<file path="src/rtl/tower_mac_stream.sv">
// Streaming GF(2^(2^LOG_W)) tower-field multiply-accumulate; emits the inner product on the last beat.
// Latency: last beat accepted in cycle t -> out_valid in cycle t+PIPE+1; one beat per cycle when out_ready=1.
// Backpressure: a held result (out_valid & ~out_ready) freezes every stage and deasserts in_ready.
// Optional term counter / out_count port: define TOWER_MAC_COUNT_EN.

// Multiply an element of T_LOG_W by its own generator X_{LOG_W-1} (X_{-1} = 1).
// With v = lo + hi*X:  v*X = hi + (lo + hi*X_{LOG_W-2})*X, so only one recursion per level.
module tower_mulx #(
    parameter int LOG_W = 1
) (
    input  logic [(1<<LOG_W)-1:0] v_i,
    output logic [(1<<LOG_W)-1:0] p_o
);
    generate
        if (LOG_W == 0) begin : g_leaf
            assign p_o = v_i;
        end else begin : g_node
            localparam int H = (1 << LOG_W) / 2;
            logic [H-1:0] hi_x;
            tower_mulx #(.LOG_W(LOG_W-1)) u_mulx (.v_i(v_i[2*H-1:H]), .p_o(hi_x));
            assign p_o = {v_i[H-1:0] ^ hi_x, v_i[2*H-1:H]};
        end
    endgenerate
endmodule

// Combinational tower product in T_LOG_W, Karatsuba form (three half-width products per level).
module tower_mul #(
    parameter int LOG_W = 1
) (
    input  logic [(1<<LOG_W)-1:0] a_i,
    input  logic [(1<<LOG_W)-1:0] b_i,
    output logic [(1<<LOG_W)-1:0] p_o
);
    generate
        if (LOG_W == 0) begin : g_leaf
            assign p_o = a_i & b_i;
        end else begin : g_node
            localparam int H = (1 << LOG_W) / 2;
            logic [H-1:0] ll, hh, mm, hh_x;
            tower_mul  #(.LOG_W(LOG_W-1)) u_ll (.a_i(a_i[H-1:0]),   .b_i(b_i[H-1:0]),   .p_o(ll));
            tower_mul  #(.LOG_W(LOG_W-1)) u_hh (.a_i(a_i[2*H-1:H]), .b_i(b_i[2*H-1:H]), .p_o(hh));
            tower_mul  #(.LOG_W(LOG_W-1)) u_mm (.a_i(a_i[H-1:0] ^ a_i[2*H-1:H]),
                                               .b_i(b_i[H-1:0] ^ b_i[2*H-1:H]), .p_o(mm));
            tower_mulx #(.LOG_W(LOG_W-1)) u_hx (.v_i(hh), .p_o(hh_x));
            // (al+ah)(bl+bh) - al*bl - ah*bh leaves the cross terms al*bh + ah*bl
            assign p_o = {mm ^ ll ^ hh ^ hh_x, ll ^ hh};
        end
    endgenerate
endmodule

module tower_mac_stream #(
    parameter int LOG_W = 3,
    parameter int PIPE  = 2,
    parameter int CNT_W = 16
) (
    input  logic                   clk,
    input  logic                   rst,
    input  logic                   in_valid,
    output logic                   in_ready,
    input  logic [(1<<LOG_W)-1:0]  in_a,
    input  logic [(1<<LOG_W)-1:0]  in_b,
    input  logic                   in_last,
    output logic                   out_valid,
    input  logic                   out_ready,
    output logic [(1<<LOG_W)-1:0]  out_sum
`ifdef TOWER_MAC_COUNT_EN
    ,
    output logic [CNT_W-1:0]       out_count
`endif
);
    localparam int W = 1 << LOG_W;

    generate
        if (LOG_W < 1 || LOG_W > 7 || PIPE < 0 || PIPE > LOG_W || CNT_W < 1) begin : g_bad_cfg
            $error("tower_mac_stream: illegal LOG_W/PIPE/CNT_W combination");
        end
    endgenerate

    logic         stall;
    logic [W-1:0] prod;
    logic [W-1:0] p_dat;
    logic         p_last;
    logic         p_vld;

    logic [W-1:0] acc_q, acc_d;
    logic [W-1:0] out_sum_q, out_sum_d;
    logic         out_valid_q, out_valid_d;
    logic [W-1:0] sum_s;

    // A result nobody has taken yet blocks the whole datapath, so nothing can be overwritten.
    assign stall    = out_valid_q & ~out_ready;
    assign in_ready = ~stall;

    tower_mul #(.LOG_W(LOG_W)) u_mul (.a_i(in_a), .b_i(in_b), .p_o(prod));

    // The product is formed up front and then delayed PIPE stages; retiming moves these
    // registers into the multiplier tree, and only the cycle count is visible outside.
    generate
        if (PIPE == 0) begin : g_comb
            assign p_dat  = prod;
            assign p_last = in_last;
            assign p_vld  = in_valid;
        end else begin : g_pipe
            logic [PIPE-1:0][W-1:0] dat_q;
            logic [PIPE-1:0]        last_q;
            logic [PIPE-1:0]        vld_q;

            // Shift the product pipeline forward one stage whenever the output is not held.
            always_ff @(posedge clk or posedge rst) begin
                if (rst) begin
                    dat_q  <= '0;
                    last_q <= '0;
                    vld_q  <= '0;
                end else if (!stall) begin
                    dat_q[0]  <= prod;
                    last_q[0] <= in_last;
                    vld_q[0]  <= in_valid;
                    for (int i = 1; i < PIPE; i++) begin
                        dat_q[i]  <= dat_q[i-1];
                        last_q[i] <= last_q[i-1];
                        vld_q[i]  <= vld_q[i-1];
                    end
                end
            end

            assign p_dat  = dat_q[PIPE-1];
            assign p_last = last_q[PIPE-1];
            assign p_vld  = vld_q[PIPE-1];
        end
    endgenerate

    // Fold each arriving product into the running sum; a last product publishes and restarts it.
    always_comb begin
        acc_d       = acc_q;
        out_sum_d   = out_sum_q;
        out_valid_d = out_valid_q;
        sum_s       = acc_q ^ p_dat;
        if (out_valid_q && out_ready) begin
            out_valid_d = 1'b0;
        end
        // A new completion in the same cycle as a handoff keeps out_valid high with the new sum.
        if (p_vld && !stall) begin
            if (p_last) begin
                out_sum_d   = sum_s;
                out_valid_d = 1'b1;
                acc_d       = '0;
            end else begin
                acc_d = sum_s;
            end
        end
    end

    // Accumulator and output registers.
    always_ff @(posedge clk or posedge rst) begin
        if (rst) begin
            acc_q       <= '0;
            out_sum_q   <= '0;
            out_valid_q <= 1'b0;
        end else begin
            acc_q       <= acc_d;
            out_sum_q   <= out_sum_d;
            out_valid_q <= out_valid_d;
        end
    end

    assign out_valid = out_valid_q;
    assign out_sum   = out_sum_q;

`ifdef TOWER_MAC_COUNT_EN
    localparam logic [CNT_W-1:0] CNT_MAX = '1;

    logic [CNT_W-1:0] cnt_q, cnt_d;
    logic [CNT_W-1:0] out_count_q, out_count_d;
    logic [CNT_W-1:0] cnt_inc;

    // Count terms alongside the accumulator, saturating rather than wrapping.
    always_comb begin
        cnt_d       = cnt_q;
        out_count_d = out_count_q;
        cnt_inc     = (cnt_q == CNT_MAX) ? cnt_q : cnt_q + CNT_W'(1);
        if (p_vld && !stall) begin
            if (p_last) begin
                out_count_d = cnt_inc;
                cnt_d       = '0;
            end else begin
                cnt_d = cnt_inc;
            end
        end
    end

    // Term counter and published count.
    always_ff @(posedge clk or posedge rst) begin
        if (rst) begin
            cnt_q       <= '0;
            out_count_q <= '0;
        end else begin
            cnt_q       <= cnt_d;
            out_count_q <= out_count_d;
        end
    end

    assign out_count = out_count_q;
`endif

endmodule
</file>
<file path="config.mk">
export PLATFORM = ihp-sg13g2
export DESIGN_NAME = tower_mac_stream
export DESIGN_NICKNAME = d
export VERILOG_FILES = /design/src/rtl/tower_mac_stream.sv
export SDC_FILE = /design/constraint.sdc
export NUM_CORES = 1
export LEC_CHECK = 0
export BUFFER_PORTS_ARGS = -buffer_cell sg13g2_buf_2
export CAP_MARGIN = 10
export CORE_MARGIN = 18
export CORE_UTILIZATION = 40
export DETAILED_ROUTE_END_ITERATION = 8
export GPL_TIMING_DRIVEN = 0
export HOLD_SLACK_MARGIN = 0.15
export PLACE_DENSITY = 0.69
export RECOVER_POWER = 25
export SETUP_SLACK_MARGIN = 0.15
export SYNTH_ARGS = -nofsm -noshare
export SYNTH_HDL_FRONTEND = slang
export SYNTH_SLANG_ARGS = --single-unit
</file>
<file path="constraint.sdc">
create_clock -name clk -period 1.8 [get_ports clk]
set_input_delay 0.36 -clock clk [delete_from_list [all_inputs] [get_ports clk]]
set_output_delay 0.36 -clock clk [all_outputs]
set_load 0.02 [all_outputs]
</file>
After elaboration in Yosys (flattened, before gate mapping) --
Cells that the tools add are included.
Storage, ports and cells: logic and storage cells 129, output and inout port bits 10, register bits after elaboration 37
Operators by class: bitwise gates (word level) 114, muxes and demuxes 4, reduce and logical (&&, ||, !) cells 4
Operators with widths (count):
- $xor A1 B1 Y1 | 58
- $xor A2 B2 Y2 | 19
- $and A1 B1 Y1 | 28
- $xor A4 B4 Y4 | 6
- $mux W8 | 1
- $xor A8 B8 Y8 | 1
- $mux W1 | 3
- $logic_and A1 B1 Y1 | 2
- $not A1 Y1 | 2
- $reduce_and A2 Y1 | 1
- $logic_not A1 Y1 | 1

Logic depth before layout (Yosys ltp) --
Gate-level depths: netlist (run 1).
word-level depth 13, mapped depth 9, gate-level depth less buffers 9

Modules after synthesis --
From an unflattened synthesis (run 1), not the netlist that was laid out.
Second synthesis, totals: cells, all modules 285, area, all modules 4826.3 µm²
Modules (own cells, without submodules):
- tower_mac_stream | cells each 138, area each 2977.4 µm², instances 1
- tower_mul (u_mul.g_node.u_hh.g_node.u_hh ...) | cells each 5, area each 72.6 µm², instances 9
- tower_mul (u_mul.g_node.u_hh ...) | cells each 10, area each 145.2 µm², instances 3
- tower_mul (u_mul) | cells each 20, area each 290.3 µm², instances 1
- tower_mul (u_mul.g_node.u_hh.g_node.u_hh.g_node.u_hh ...) | cells each 1, area each 9.1 µm², instances 27
- tower_mulx (u_mul.g_node.u_hh.g_node.u_hh.g_node.u_hx ...) | cells each 1, area each 7.3 µm², instances 13
- tower_mulx (u_mul.g_node.u_hh.g_node.u_hx ...) | cells each 2, area each 21.8 µm², instances 4
- tower_mulx (u_mul.g_node.u_hx) | cells each 4, area each 43.5 µm², instances 1

Worst setup path after synthesis (run 1) --
OpenSTA, ideal clock, no wires.
kind in2reg, start input in_b[4], end register g_pipe.dat_q[6] (netlist bit), arrival 1.406 ns, setup slack 0.270 ns, required time 1.676 ns, path buffers 0, library setup time 0.124 ns, stages on the path 9, path through xnor2_1 -> nor2b_1 -> xnor2_1 -> mux2_1 -> xnor2_1 -> xnor2_1 -> xnor2_1 -> xor2_1 -> a21oi_1
Between the ends: cells in the longest elaborated chain, start to end 11
Ends and longest elaborated chain:
- from (decl) | RTL line 61 | input logic [(1<<LOG_W)-1:0] in_b,
- $xor A2 B2 Y2 | RTL line 43 | .b_i(b_i[H-1:0] ^ b_i[2*H-1:H]), .p_o(mm));
- $xor A1 B1 Y1 | RTL line 43
- $and A1 B1 Y1 | RTL line 36 | assign p_o = a_i & b_i;
- $xor A1 B1 Y1 (3 in a row) | RTL line 46 | assign p_o = {mm ^ ll ^ hh ^ hh_x, ll ^ hh};
- $xor A2 B2 Y2 (3 in a row) | RTL line 46
- $xor A2 B2 Y2 | RTL line 21 | assign p_o = {v_i[H-1:0] ^ hi_x, v_i[2*H-1:H]};
- $xor A4 B4 Y4 * | RTL line 46
- to (signal, indexed assignment) | RTL line 119 | dat_q[i] <= dat_q[i-1];
- to (decl) | RTL line 104 | logic [PIPE-1:0][W-1:0] dat_q;
Mark *: on every way between the ends. The rest lies on a longest branch, timed or not. A chain may end at the register's enable or synchronous reset.

Worst setup path in the final report (run 1) --
Same ends and word-level chain as after synthesis.

==> qor_table.md, run 1 <==
| Result | Reported | Unit |
|---|---|---|
| Status | complete, no violations | - |
| Sequential fraction of design power | 54.8 | % |
| Comb power frac | 33.9 | % |
| Final critical-path share of the clock period | 85.6 | % |
| CTS buffer count | 9 | - |
| Post-Syn Nets | 273 | - |
| Type of origin of the critical path | input port | - |
| Final number of max-transition violations | 0 | - |
| Cell area after synthesis | 0.00423 | mm2 |
| Number of cells produced by synthesis | 252 | - |
| Leading register cell type out of synthesis | sg13g2_dfrbpq_1 | - |
| Number of global-route vias before repair | 1876 | - |
| First-pass GRT wire length | 11100 | um |
| Final-report setup violation count | 0 | - |
| Routed length on Metal4 | 46 | um |
| Pin count of the biggest net entering global routing | 9 | - |
| Standby leakage power | 0.353 | uW |
| Crit path arrival time | 1640 | ps |
| Psw | 888 | uW |
| Post-synth top area share | 42.8 | % |
| Total routing resource utilization after global routing | 5.04 | % |
| Fill cell instance count of the final layout | 609 | - |
| Height of the die | 139 | um |
| Count of routing violations after the opening detailed-route iteration | 86 | - |
| Iteration count of the initial detailed-routing pass | 4 | - |
| Total routed wirelength | 6790 | um |
| Worst setup path class | input port to flip-flop | - |
| Power Density | 686 | mW/mm2 |
| Switching share of total power | 27.2 | % |
| Max-capacitance violation count | 0 | - |
| H-tree levels | 3 | - |
| Worst rel slew slack | 90.6 | % |
| Sequential cell area fraction in the yosys report | 42.8 | % |
| WL per Instance | 21.9 | um |
| Peak ir drop on the vdd network | 4.87 | mV |
| Vias after detailed routing | 1759 | - |
| DRC violation count after routing | 0 | - |
| Hold buffers post-CTS | 0 | - |
| Clock skew | 3.08 | ps |
| Metal3 Wirelength | 2810 | um |
| Most prevalent standard cell on the critical path | sg13g2_xnor2_1 | - |
| Number of antenna violations at the first check in global routing | 0 | - |
| Max FO, Critical Path | 5 | - |
| Total of flip-flops plus latches after synthesis | 37 | - |
| Antenna Nets Post-Route | 0 | - |
| Starting density of the core | 42.1 | % |
| Net count, final | 330 | - |
| Final-report hold violation count | 0 | - |
| Tapcell count | 0 | - |
| Max frequency | 649 | MHz |
| Buf+Inv Stages, Crit Path | 1 | - |
| Overall power | 3260 | uW |
| Max-fanout violation count | 0 | - |
| Capturing element type of the critical path | flip-flop | - |
| Cell with the largest stage delay on the worst path | sg13g2_xnor2_1 | - |
| Number of warnings printed during yosys synthesis | 1 | - |
| Die ar. | 0.0193 | mm2 |
| Antenna cell count | 0 | - |
| Share of layout cells above drive strength 1 | 11.9 | % |
| Total overflow reported by the global router | 0 | - |
| Slew of the pin with the lowest slew margin | 237 | ps |
| Number of sinks driven by the clock tree | 37 | - |
| Final GP Congestion | 0.520 | - |
| Width of the die | 139 | um |
| Critical path cell sequence | buf_2 -> xnor2_1 -> nor2b_1 -> xnor2_1 -> mux2_1 -> xnor2_1 -> xnor2_1 -> xnor2_1 -> xor2_1 -> a21oi_1 | - |
| Layout-stage area growth over the synthesis result | 12.3 | % |
| Most common cell in the synthesized netlist | sg13g2_xnor2_1 | - |
| Kind of cell adding the most delay to the critical path | XOR/XNOR gates | - |
| Core ar. | 0.0100 | mm2 |
| CTS tree | done | - |
| Class of the tightest hold or removal check | flip-flop to flip-flop | - |
| Unique cell type count in the Yosys netlist | 17 | - |
| Biggest cell delay along the critical path | 170 | ps |
| Port buffer count | 30 | - |
| Wire length on Metal2 | 3940 | um |
| Data required time of the critical path | 1900 | ps |
| Most area-consuming cells after synthesis | sg13g2_dfrbpq_1 43%, sg13g2_xnor2_1 21%, sg13g2_mux2_1 7.3% | - |
| Fraction of power consumed by the clock network | 11.3 | % |
| Cell type with the highest aggregate area in the netlist | sg13g2_dfrbpq_1 | - |
| Cell at the root of the clock tree | sg13g2_buf_4 | - |
| DR vias/cell | 5.67 | - |
| Final worst path period need | 1540 | ps |
| FP Rows | 26 | - |
| Syn avg cell area | 16.8 | um2 |
| Internal cell power | 2370 | uW |
| Clock-pin slew reported for the worst setup and hold paths after clock tree synthesis | 40 | ps |
| Fin Setup TNS | 0 | ps |
| Detailed placer's ending HPWL | 5530 | um |
| Setup repair after global routing missed its margin | false | - |
| Max Buffers Root-to-Sink | 2 | - |
| Num ports | 31 | - |
| Most used standard cells in the synthesized netlist | 62 x sg13g2_xnor2_1, 37 x sg13g2_dfrbpq_1, 29 x sg13g2_nor2_1 | - |
| Clock insertion delay at the later pin of the skew report | 220 | ps |
-- kinds of logic (layout without fill, tap and decap cells) --
group | after synthesis | count (layout) | share of synthesized area (%)
simple gates | 72 | 72 | 13.3
compound gates | 42 | 42 | 9.22
mux | 17 | 17 | 7.29
xor+xnor | 73 | 73 | 25.0
buf+inv | 11 | 69 | 2.27
flops | 37 | 37 | 42.8
-- flip-flops by register name, summed over array words and instances, names as in the netlist --
| register | cells |
|---|---|
| acc_q | 8 |
| p_dat | 8 |
| g_pipe.last_q | 2 |
| g_pipe.vld_q | 2 |
| g_pipe.dat_q | 8 |
| out_valid | 1 |
| out_sum | 8 |
-- worst paths after layout --
kind | cells after the start | end | slack (ps) | start
min reg2reg | 2 | out_sum[1] | 280 | out_sum[1]
max | 10 | g_pipe.dat_q[6] | 260 | in_b[4]
max reg2reg | 7 | acc_q[0] | 610 | out_valid
min in group asynchronous | 3 | out_valid | 500 | rst
max in group asynchronous | 5 | g_pipe.dat_q[3] | 730 | rst
min | 2 | out_sum[1] | 280 | out_sum[1]
-- tightest hold or removal path, delay by kind of cell, from the launching register on --
| family | cells | cell delay (ps) |
|---|---|---|
| AOI/OAI and AO/OA | 1 | 40 |
| DFF | 1 | 180 |
| and+or+nand+nor | 1 | 40 |
-- per-layer routing --
| layer | part of all wire, % | vias to the layer above | global-route usage (%) |
|---|---|---|---|
| Metal1 | - | 972 | - |
| Metal3 | 41 | 15 | 7.31 |
| Metal4 | 0.68 | 0 | 0 |
| Metal5 | 0 | - | 0 |
| Metal2 | 58 | 772 | 13.7 |
-- final cells by class --
class                           count  area [um2]  share of cell area [%]
Clock buffer                        9         131                    2.75
Sequential cell                    37        1810                    38.1
Timing Repair Buffer               46         381                    8.02
Multi-Input combinational cell    204        2320                    48.9
Inverter                            3        16.3                   0.344
Clock inverter                      3        16.3                   0.344
Buffer                              8        72.6                    1.53
-- power by group through the flow --
stage | sequential (uW) | combinational (uW) | clock (uW)
6_report | 1790 | 1100 | 370
5_1_grt | 1830 | 1220 | 411
4_1_cts | 1790 | 1120 | 379
3_5_place_dp | 1810 | 1120 | 0
3_3_place_gp | 1790 | 1060 | 0
2_1_floorplan | 1820 | 809 | 0
-- layout by cell type, fill, tap and decap left out, types with 11 or more instances in the layout --
| cell | instances |
|---|---|
| sg13g2_mux2_1 | 17 |
| sg13g2_nand2_1 | 20 |
| sg13g2_xnor2_1 | 62 |
| sg13g2_a21oi_1 | 11 |
| sg13g2_nor2_1 | 29 |
| sg13g2_buf_4 | 11 |
| sg13g2_dfrbpq_1 | 37 |
| sg13g2_buf_2 | 26 |
| sg13g2_buf_1 | 26 |
| sg13g2_o21ai_1 | 26 |
| sg13g2_xor2_1 | 11 |
| sg13g2_nand2b_1 | 12 |
-- metrics by stage --
step	instances	area (um2)	hold WS [ps]	utilization, %	worst slack (ps)
2_1_floorplan	252	4230	281	-	270
3_3_place_gp	282	4500	270	44.8	-31.0
5_1_grt	310	4750	316	47.3	171
4_1_cts	306	4740	286	47.1	209
6_report	310	4750	281	47.3	259
3_5_place_dp	294	4590	275	45.7	-20.2
-- repair_timing --
item                                    in CTS  in global routing
gates resized for setup                      0                  0
setup buffers                                0                  4
endpoints found under the setup margin       0                  1
(Power assumes the default switching activity.)
==> run 2: changes to the inputs <==
Settings changed: ABC_AREA set to 1, PLACE_DENSITY 0.69 to 0.68.
==> qor_table.md, run 2 <==
| Result | Reported | Unit | Change |
|---|---|---|---|
| Combined area of the multi-input logic cells | 0.00276 | mm2 | +19% |
| CTS buffer count | 9 | - | unchanged |
| Most used standard cells in the synthesized netlist | 86 x sg13g2_nand2_1, 47 x sg13g2_xnor2_1, 37 x sg13g2_dfrbpq_1 | - |  |
| Clock skew | 2.24 | ps | -0.841 ps |
| Fraction of power consumed by the clock network | 11.3 | % | about the same |
| Sequential fraction of design power | 53.3 | % | -1.5 points |
| Flip-flop and latch area | 0.00181 | mm2 | unchanged |
| Cell type with the highest aggregate area in the netlist | sg13g2_dfrbpq_1 | - |  |
| FP Rows | 29 | - | +12% |
| Share of layout cells above drive strength 1 | 13.6 | % | +1.7 points |
| Routed length on Metal4 | 158 | um | +240% |
| WL per Instance | 18.9 | um | -14% |
| Post-synth top area share | 36.9 | % | -5.9 points |
| Layout-stage area growth over the synthesis result | 9.02 | % |  |
| Fill cell instance count of the final layout | 772 | - | +27% |
| Standby leakage power | 0.445 | uW | +26% |
| Most common cell in the synthesized netlist | sg13g2_nand2_1 | - |  |
| Final-report setup violation count | 0 | - | unchanged |
| Antenna Nets Post-Route | 0 | - | unchanged |
| Number of sinks driven by the clock tree | 37 | - | unchanged |
| CTS tree | done | - |  |
| Metal3 Wirelength | 3250 | um | +16% |
| Detailed placer's ending HPWL | 6030 | um | +9.2% |
| First-pass GRT wire length | 12000 | um | +7.8% |
| Kind of cell adding the most delay to the critical path | buffers and inverters | - |  |
| Max FO, Critical Path | 8 | - | +3 |
| Total overflow reported by the global router | 0 | - | unchanged |
| Syn avg cell area | 14.3 | um2 | -15% |
| Data required time of the critical path | 1440 | ps | -460 ps |
| Most frequent standard cell in the layout excluding fill and tap cells | sg13g2_nand2_1 | - |  |
| Final critical-path share of the clock period | 83.8 | % | -1.8 points |
| DRC violation count after routing | 0 | - | unchanged |
| Height of the die | 147 | um | +5.7% |
| Class of the tightest hold or removal check | flip-flop to flip-flop | - |  |
| Total of flip-flops plus latches after synthesis | 37 | - | unchanged |
| Num ports | 31 | - | unchanged |
| Antenna cell count | 0 | - | unchanged |
| Number of cells produced by synthesis | 342 | - | +36% |
| Pin count of the biggest net entering global routing | 9 | - | unchanged |
| H-tree levels | 3 | - | unchanged |
| Total routed wirelength | 7340 | um | +8.0% |
| Wire length on Metal2 | 3930 | um | -0.25% |
| Peak ir drop on the vdd network | 5.15 | mV | +5.8% |
| Flop-to-flop setup slack | 380 | ps | -230 ps |
| Worst setup path class | flip-flop to output pin | - |  |
| Final hold slack | 298 | ps | +17.0 ps |
| Buf+Inv Stages, Crit Path | 5 | - | +4 |
| Starting density of the core | 40.5 | % | -1.6 points |
| Sequential cell area fraction in the yosys report | 36.9 | % | -5.9 points |
| Internal cell power | 2380 | uW | +0.51% |
| Power Density | 614 | mW/mm2 | -11% |
| Net count, final | 409 | - | +24% |
| Post-Syn Nets | 363 | - | +33% |
| Max Buffers Root-to-Sink | 2 | - | unchanged |
| Tapcell count | 0 | - | unchanged |
| Capturing element type of the critical path | output pin | - |  |
| Switching share of total power | 27.4 | % | +0.12 points |
| Max frequency | 663 | MHz | +2.2% |
| Unique cell type count in the Yosys netlist | 21 | - | +4 |
| Final-report hold violation count | 0 | - | unchanged |
| Clock insertion delay at the later pin of the skew report | 220 | ps | about the same |
| Comb power frac | 35.4 | % | +1.5 points |
| Status | complete, no violations | - |  |
| Final number of max-transition violations | 0 | - | unchanged |
| Cell at the root of the clock tree | sg13g2_buf_4 | - |  |
| Number of global-route vias before repair | 2217 | - | +18% |
| Die ar. | 0.0215 | mm2 | +12% |
| Max-fanout violation count | 0 | - | unchanged |
| Port buffer count | 25 | - | -17% |
| Number of antenna violations at the first check in global routing | 0 | - | unchanged |
| DR vias/cell | 5.49 | - | -3.2% |
| Cell area after synthesis | 0.00491 | mm2 | +16% |
| Biggest cell delay along the critical path | 190 | ps | +20 ps |
| Leading register cell type out of synthesis | sg13g2_dfrbpq_1 | - |  |
| Fin Setup TNS | 0 | ps | unchanged |
| Number of warnings printed during yosys synthesis | 1 | - | unchanged |
| Setup repair after global routing missed its margin | false | - |  |
| Cell with the largest stage delay on the worst path | sg13g2_dfrbpq_1 | - |  |
| Type of origin of the critical path | flip-flop | - |  |
| Slew of the pin with the lowest slew margin | 301 | ps | +64.1 ps |
| Width of the die | 147 | um | +5.7% |
| Critical path cell sequence | nor2b_1 -> buf_1 -> buf_2 -> inv_2 -> buf_1 -> buf_2 | - |  |
| Crit path arrival time | 1150 | ps | -490 ps |
| Worst rel slew slack | 88.0 | % | -2.6 points |
| Psw | 898 | uW | +1.1% |
| Final GP Congestion | 0.502 | - | -3.4% |
| Total routing resource utilization after global routing | 4.79 | % | -0.25 points |
| Final worst path period need | 1510 | ps | -33.0 ps |
| Iteration count of the initial detailed-routing pass | 4 | - | unchanged |
| Commonest non-fill, non-tap cells in the layout | 86 x sg13g2_nand2_1, 47 x sg13g2_xnor2_1, 37 x sg13g2_dfrbpq_1 | - |  |
| Max-capacitance violation count | 0 | - | unchanged |
| Clock-pin slew reported for the worst setup and hold paths after clock tree synthesis | 40 | ps | about the same |
| Most area-consuming cells after synthesis | sg13g2_dfrbpq_1 37%, sg13g2_xnor2_1 14%, sg13g2_nand2_1 13% | - |  |
| Vias after detailed routing | 2136 | - | +21% |
| Core ar. | 0.0121 | mm2 | +20% |
| Count of routing violations after the opening detailed-route iteration | 172 | - | +100% |
-- run 2: cell types whose count changed after synthesis, sizes merged, moves of 13 or more --
| cell | previous run | this run |
|---|---|---|
| nand2 | 20 | 94 |
| xnor2 | 62 | 47 |
| xor2 | 11 | 24 |
| inv | 3 | 33 |
| nand3 | 2 | 17 |
-- run 2: power groups by stage --
| stage | Combinational (uW) | Clock [uW] | Sequential, uW |
|---|---|---|---|
| 6_report | 1160 | 372 | 1750 |
| 3_5_place_dp | 1170 | 0 | 1770 |
| 2_1_floorplan | 860 | 0 | 1790 |
| 4_1_cts | 1180 | 381 | 1760 |
| 5_1_grt | 1300 | 415 | 1780 |
| 3_3_place_gp | 1120 | 0 | 1760 |
-- run 2: area by class of cell --
class	count	area share (%)
Buffer	8	2.75
Clock buffer	9	2.44
Clock inverter	3	0.305
Inverter	33	3.43
Multi-Input combinational cell	264	51.6
Sequential cell	37	33.9
Timing Repair Buffer	35	5.56
-- run 2: worst paths after layout --
check | start | endpoint | depth (start not counted)
min in group asynchronous | rst | out_sum[5] | 3
worst max register to register | out_valid | acc_q[0] | 9
worst min register to register | g_pipe.dat_q[6] | g_pipe.dat_q[6] | 2
worst min-delay path | g_pipe.dat_q[6] | g_pipe.dat_q[6] | 2
worst max-delay path | out_valid | in_ready | 6
max in group asynchronous | rst | g_pipe.dat_q[0] | 5
-- run 2: logic make-up (layout without fill, tap and decap cells) --
logic type / after synthesis / after routing / share of synthesized area (%)
AOI/OAI and AO/OA: 31 / 31 / 5.77
xor gates and xnor gates: 71 / 71 / 21.0
muxes: 16 / 16 / 5.92
buffers and inverters: 41 / 88 / 6.77
DFF: 37 / 37 / 36.9
and+or+nand+nor: 146 / 146 / 23.6
-- run 2: what timing repair did --
| item | CTS | global route |
|---|---|---|
| endpoints found under the hold margin | 0 | 0 |
| setup buffers | 0 | 0 |
| hold buffers | 0 | 0 |
| gates resized for setup | 0 | 1 |
| endpoints found under the setup margin | 0 | 5 |
-- run 2: metal layers --
layer   track usage [%]  part of all wire [%]  vias to the layer above
Metal5                0                     0                        -
Metal4                0                   2.2                        0
Metal3             7.49                    44                       28
Metal2             12.2                    54                      922
Metal1                -                     -                     1186
-- run 2: metrics by stage --
stage / utilization [%] / area, um2 / instances / total power [uW] / setup slack, ps
4_1_cts: 44.2 / 5350 / 389 / 3320 / 202
3_3_place_gp: 42.4 / 5130 / 367 / 2890 / 129
5_1_grt: 44.2 / 5350 / 389 / 3500 / 162
6_report: 44.2 / 5350 / 389 / 3280 / 292
3_5_place_dp: 43.0 / 5210 / 377 / 2940 / 126
2_1_floorplan: - / 4910 / 342 / 2650 / 355
-- run 2: tightest hold or removal path, delay by kind of cell, from the launching register on --
family | cells | cell delay [ps]
flops | 1 | 180
simple gates | 2 | 80
==> run 3: changes to the inputs <==
Clock period 1.8 ns to 1.4 ns, I/O delays scaled along.
==> qor_table.md, run 3 (synthesis results as in run 2) <==
| Result | Reported | Unit | Change |
|---|---|---|---|
| Type of origin of the critical path | input port | - |  |
| WL per Instance | 19.3 | um | +2.6% |
| Max-capacitance violation count | 0 | - | unchanged |
| Max-fanout violation count | 0 | - | unchanged |
| H-tree levels | 3 | - | unchanged |
| Final number of max-transition violations | 0 | - | unchanged |
| Port buffer count | 25 | - | unchanged |
| Min setup slack post-route | 132 | ps | -160 ps |
| Width of the die | 147 | um | unchanged |
| Highest metal layer with signal wires | Metal4 | - |  |
| Final critical-path share of the clock period | 90.6 | % |  |
| Count of routing violations after the opening detailed-route iteration | 116 | - | -33% |
| Number of global-route vias before repair | 2244 | - | +1.2% |
| Worst rel slew slack | 90.8 | % | +2.8 points |
| Share of layout cells above drive strength 1 | 19.9 | % | +6.2 points |
| Metal3 Wirelength | 3340 | um | +3.0% |
| Layout-stage area growth over the synthesis result | 22.5 | % |  |
| Clock skew | 4.53 | ps | +2.29 ps |
| Area post-placement | 0.00525 | mm2 | +0.84% |
| Most frequent standard cell in the layout excluding fill and tap cells | sg13g2_nand2_1 | - |  |
| Final-report hold violation count | 0 | - | unchanged |
| Max frequency | 789 | MHz |  |
| Overall power | 4480 | uW | +36% |
| Commonest non-fill, non-tap cells in the layout | 70 x sg13g2_nand2_1, 47 x sg13g2_xnor2_1, 38 x sg13g2_buf_1 | - |  |
| Setup repair after global routing missed its margin | true | - |  |
| DRC violation count after routing | 0 | - | unchanged |
| Hold buffers post-CTS | 0 | - | unchanged |
| Clock insertion delay at the later pin of the skew report | 220 | ps | about the same |
| Internal cell power | 3240 | uW | +36% |
| CTS tree | done | - |  |
| Core ar. | 0.0121 | mm2 | unchanged |
| Max Buffers Root-to-Sink | 2 | - | unchanged |
| R2r worst-path depth | 9 | - | unchanged |
| Iteration count of the initial detailed-routing pass | 4 | - | unchanged |
| Starting density of the core | 40.5 | % | unchanged |
| CP Launch Point | in_a[5] | - |  |
| Total routing resource utilization after global routing | 5.10 | % | +0.32 points |
| Crit path arrival time | 1370 | ps | +220 ps |
| Antenna cell count | 0 | - | unchanged |
| Slew of the pin with the lowest slew margin | 231 | ps | -69.7 ps |
| Launch instance of the worst register-to-register path | out_valid | - |  |
| Standby leakage power | 0.417 | uW | -6.2% |
| CTS buffer count | 9 | - | unchanged |
| Psw | 1240 | uW | +38% |
| Sequential fraction of design power | 50.4 | % | -2.9 points |
| Routed length on Metal4 | 178 | um | +13% |
| Capturing element type of the critical path | flip-flop | - |  |
| Number of antenna violations at the first check in global routing | 0 | - | unchanged |
| Final worst path period need | 1270 | ps |  |
| Fraction of power consumed by the clock network | 10.5 | % | -0.8 points |
| Wire length on Metal2 | 4660 | um | +19% |
| Max FO, Critical Path | 7 | - | -1 |
| Peak ir drop on the vdd network | 10.6 | mV | +110% |
| Detailed placer's ending HPWL | 6100 | um | +1.0% |
| Die ar. | 0.0215 | mm2 | unchanged |
| Final-report setup violation count | 0 | - | unchanged |
| Worst setup path class | input port to flip-flop | - |  |
| Cell at the root of the clock tree | sg13g2_buf_4 | - |  |
| Worst setup slack after placement | -199 | ps | -325 ps |
| Final hold slack | 259 | ps | -39.0 ps |
| Antenna Nets Post-Route | 0 | - | unchanged |
| First-pass GRT wire length | 12900 | um | +7.1% |
| Num ports | 31 | - | unchanged |
| Class of the tightest hold or removal check | input port to flip-flop | - |  |
| Comb power frac | 39.1 | % | +3.7 points |
| Total routed wirelength | 8180 | um | +12% |
| DR vias/cell | 5.38 | - | -2.1% |
| Final GP Congestion | 0.515 | - | +2.5% |
| Layout Utilization | 49.7 | % | +5.5 points |
| FF-to-FF End | out_sum[2] | - |  |
| Switching share of total power | 27.6 | % | +0.25 points |
| Power Density | 745 | mW/mm2 | +21% |
| Pin count of the biggest net entering global routing | 9 | - | unchanged |
| Number of sinks driven by the clock tree | 37 | - | unchanged |
| Height of the die | 147 | um | unchanged |
| Vias after detailed routing | 2275 | - | +6.5% |
| Net count, final | 443 | - | +8.3% |
| Flop-to-flop setup slack | 260 | ps | -120 ps |
| Final std cell area, no fill | 0.00601 | mm2 | +12% |
| Total overflow reported by the global router | 0 | - | unchanged |
| Data required time of the critical path | 1500 | ps | +60 ps |
| Tapcell count | 0 | - | unchanged |
| Clock-pin slew reported for the worst setup and hold paths after clock tree synthesis | 40 | ps | about the same |
| FP Rows | 29 | - | unchanged |
| Status | complete, no violations | - |  |
| Capture point of the worst path | g_pipe.dat_q[6] | - |  |
==> run 3: cell types whose count changed in the layout (fill, tap and decap cells not counted), moves of 3 or more <==
| cell | change |
|---|---|
| sg13g2_buf_8 | +5 |
| sg13g2_buf_4 | +4 |
| sg13g2_nor2_1 | -3 |
| sg13g2_buf_1 | +25 |
| sg13g2_nor2_2 | +3 |
| sg13g2_buf_2 | -6 |
| sg13g2_nand2_2 | +16 |
| sg13g2_nand2_1 | -16 |
| sg13g2_buf_16 | +6 |
==> run 3: timing repair <==
| action | 4_1_cts | 5_1_grt |
|---|---|---|
| pin swaps | 18 | 38 |
| setup buffers | 18 | 16 |
| endpoints found under the setup margin | 26 | 21 |
| gates resized for setup | 20 | 35 |
==> run 3: area by class of cell <==
class                      count  area (um2)
buffer                         8         207
clock buffer                   9         131
clock inverter                 3        16.3
fill                         726        6090
inverter                      33         187
multi-input combinational    264        2840
sequential                    37        1810
timing repair buffer          69         813
==> run 3: power groups by stage <==
stage	combinational [uW]	sequential [uW]	clock, uW
finish	1750	2260	471
global route	1940	2300	526
CTS	1640	2260	486
detailed placement	1520	2280	0
global placement	1450	2260	0
floorplan	1110	2310	0
==> run 3: worst min path at each step <==
| stage | start | to | slack (ps) | cells past startpoint |
|---|---|---|---|---|
| 6_report | in_valid | g_pipe.vld_q[0] | 260 | 2 |
| 5_1_grt | in_valid | g_pipe.vld_q[0] | 240 | 2 |
| 4_1_cts | in_valid | g_pipe.vld_q[0] | 250 | 2 |
| 3_5_place_dp | g_pipe.dat_q[4] | g_pipe.dat_q[4] | 290 | 2 |
| 3_3_place_gp | g_pipe.dat_q[6] | g_pipe.dat_q[6] | 280 | 2 |
| 2_1_floorplan | g_pipe.dat_q[6] | g_pipe.dat_q[6] | 270 | 2 |
==> run 3: worst max-delay path: stages <==
cell and delay, ps:
sg13g2_buf_8 70, sg13g2_xnor2_1 160, sg13g2_nor2_1 110, sg13g2_xnor2_1 120, sg13g2_xnor2_1 190, sg13g2_xnor2_1 140, sg13g2_nand2_1 80, sg13g2_nand2_2 50
sg13g2_nand2b_1 70, sg13g2_nand3_1 70, sg13g2_nand2_1 40
==> run 3: per-stage QoR <==
stage,setup TNS (ps),std cells
after floorplan,0,342
after global placement,-516,367
after detailed placement,-3190,377
after CTS,0,407
after global routing,0,423
final,0,423
==> run 3: routing by layer <==
metal	global-route usage [%]	vias to the layer above
Metal5	0	-
Metal4	0	0
Metal3	7.67	43
Metal2	13.5	973
Metal1	-	1259
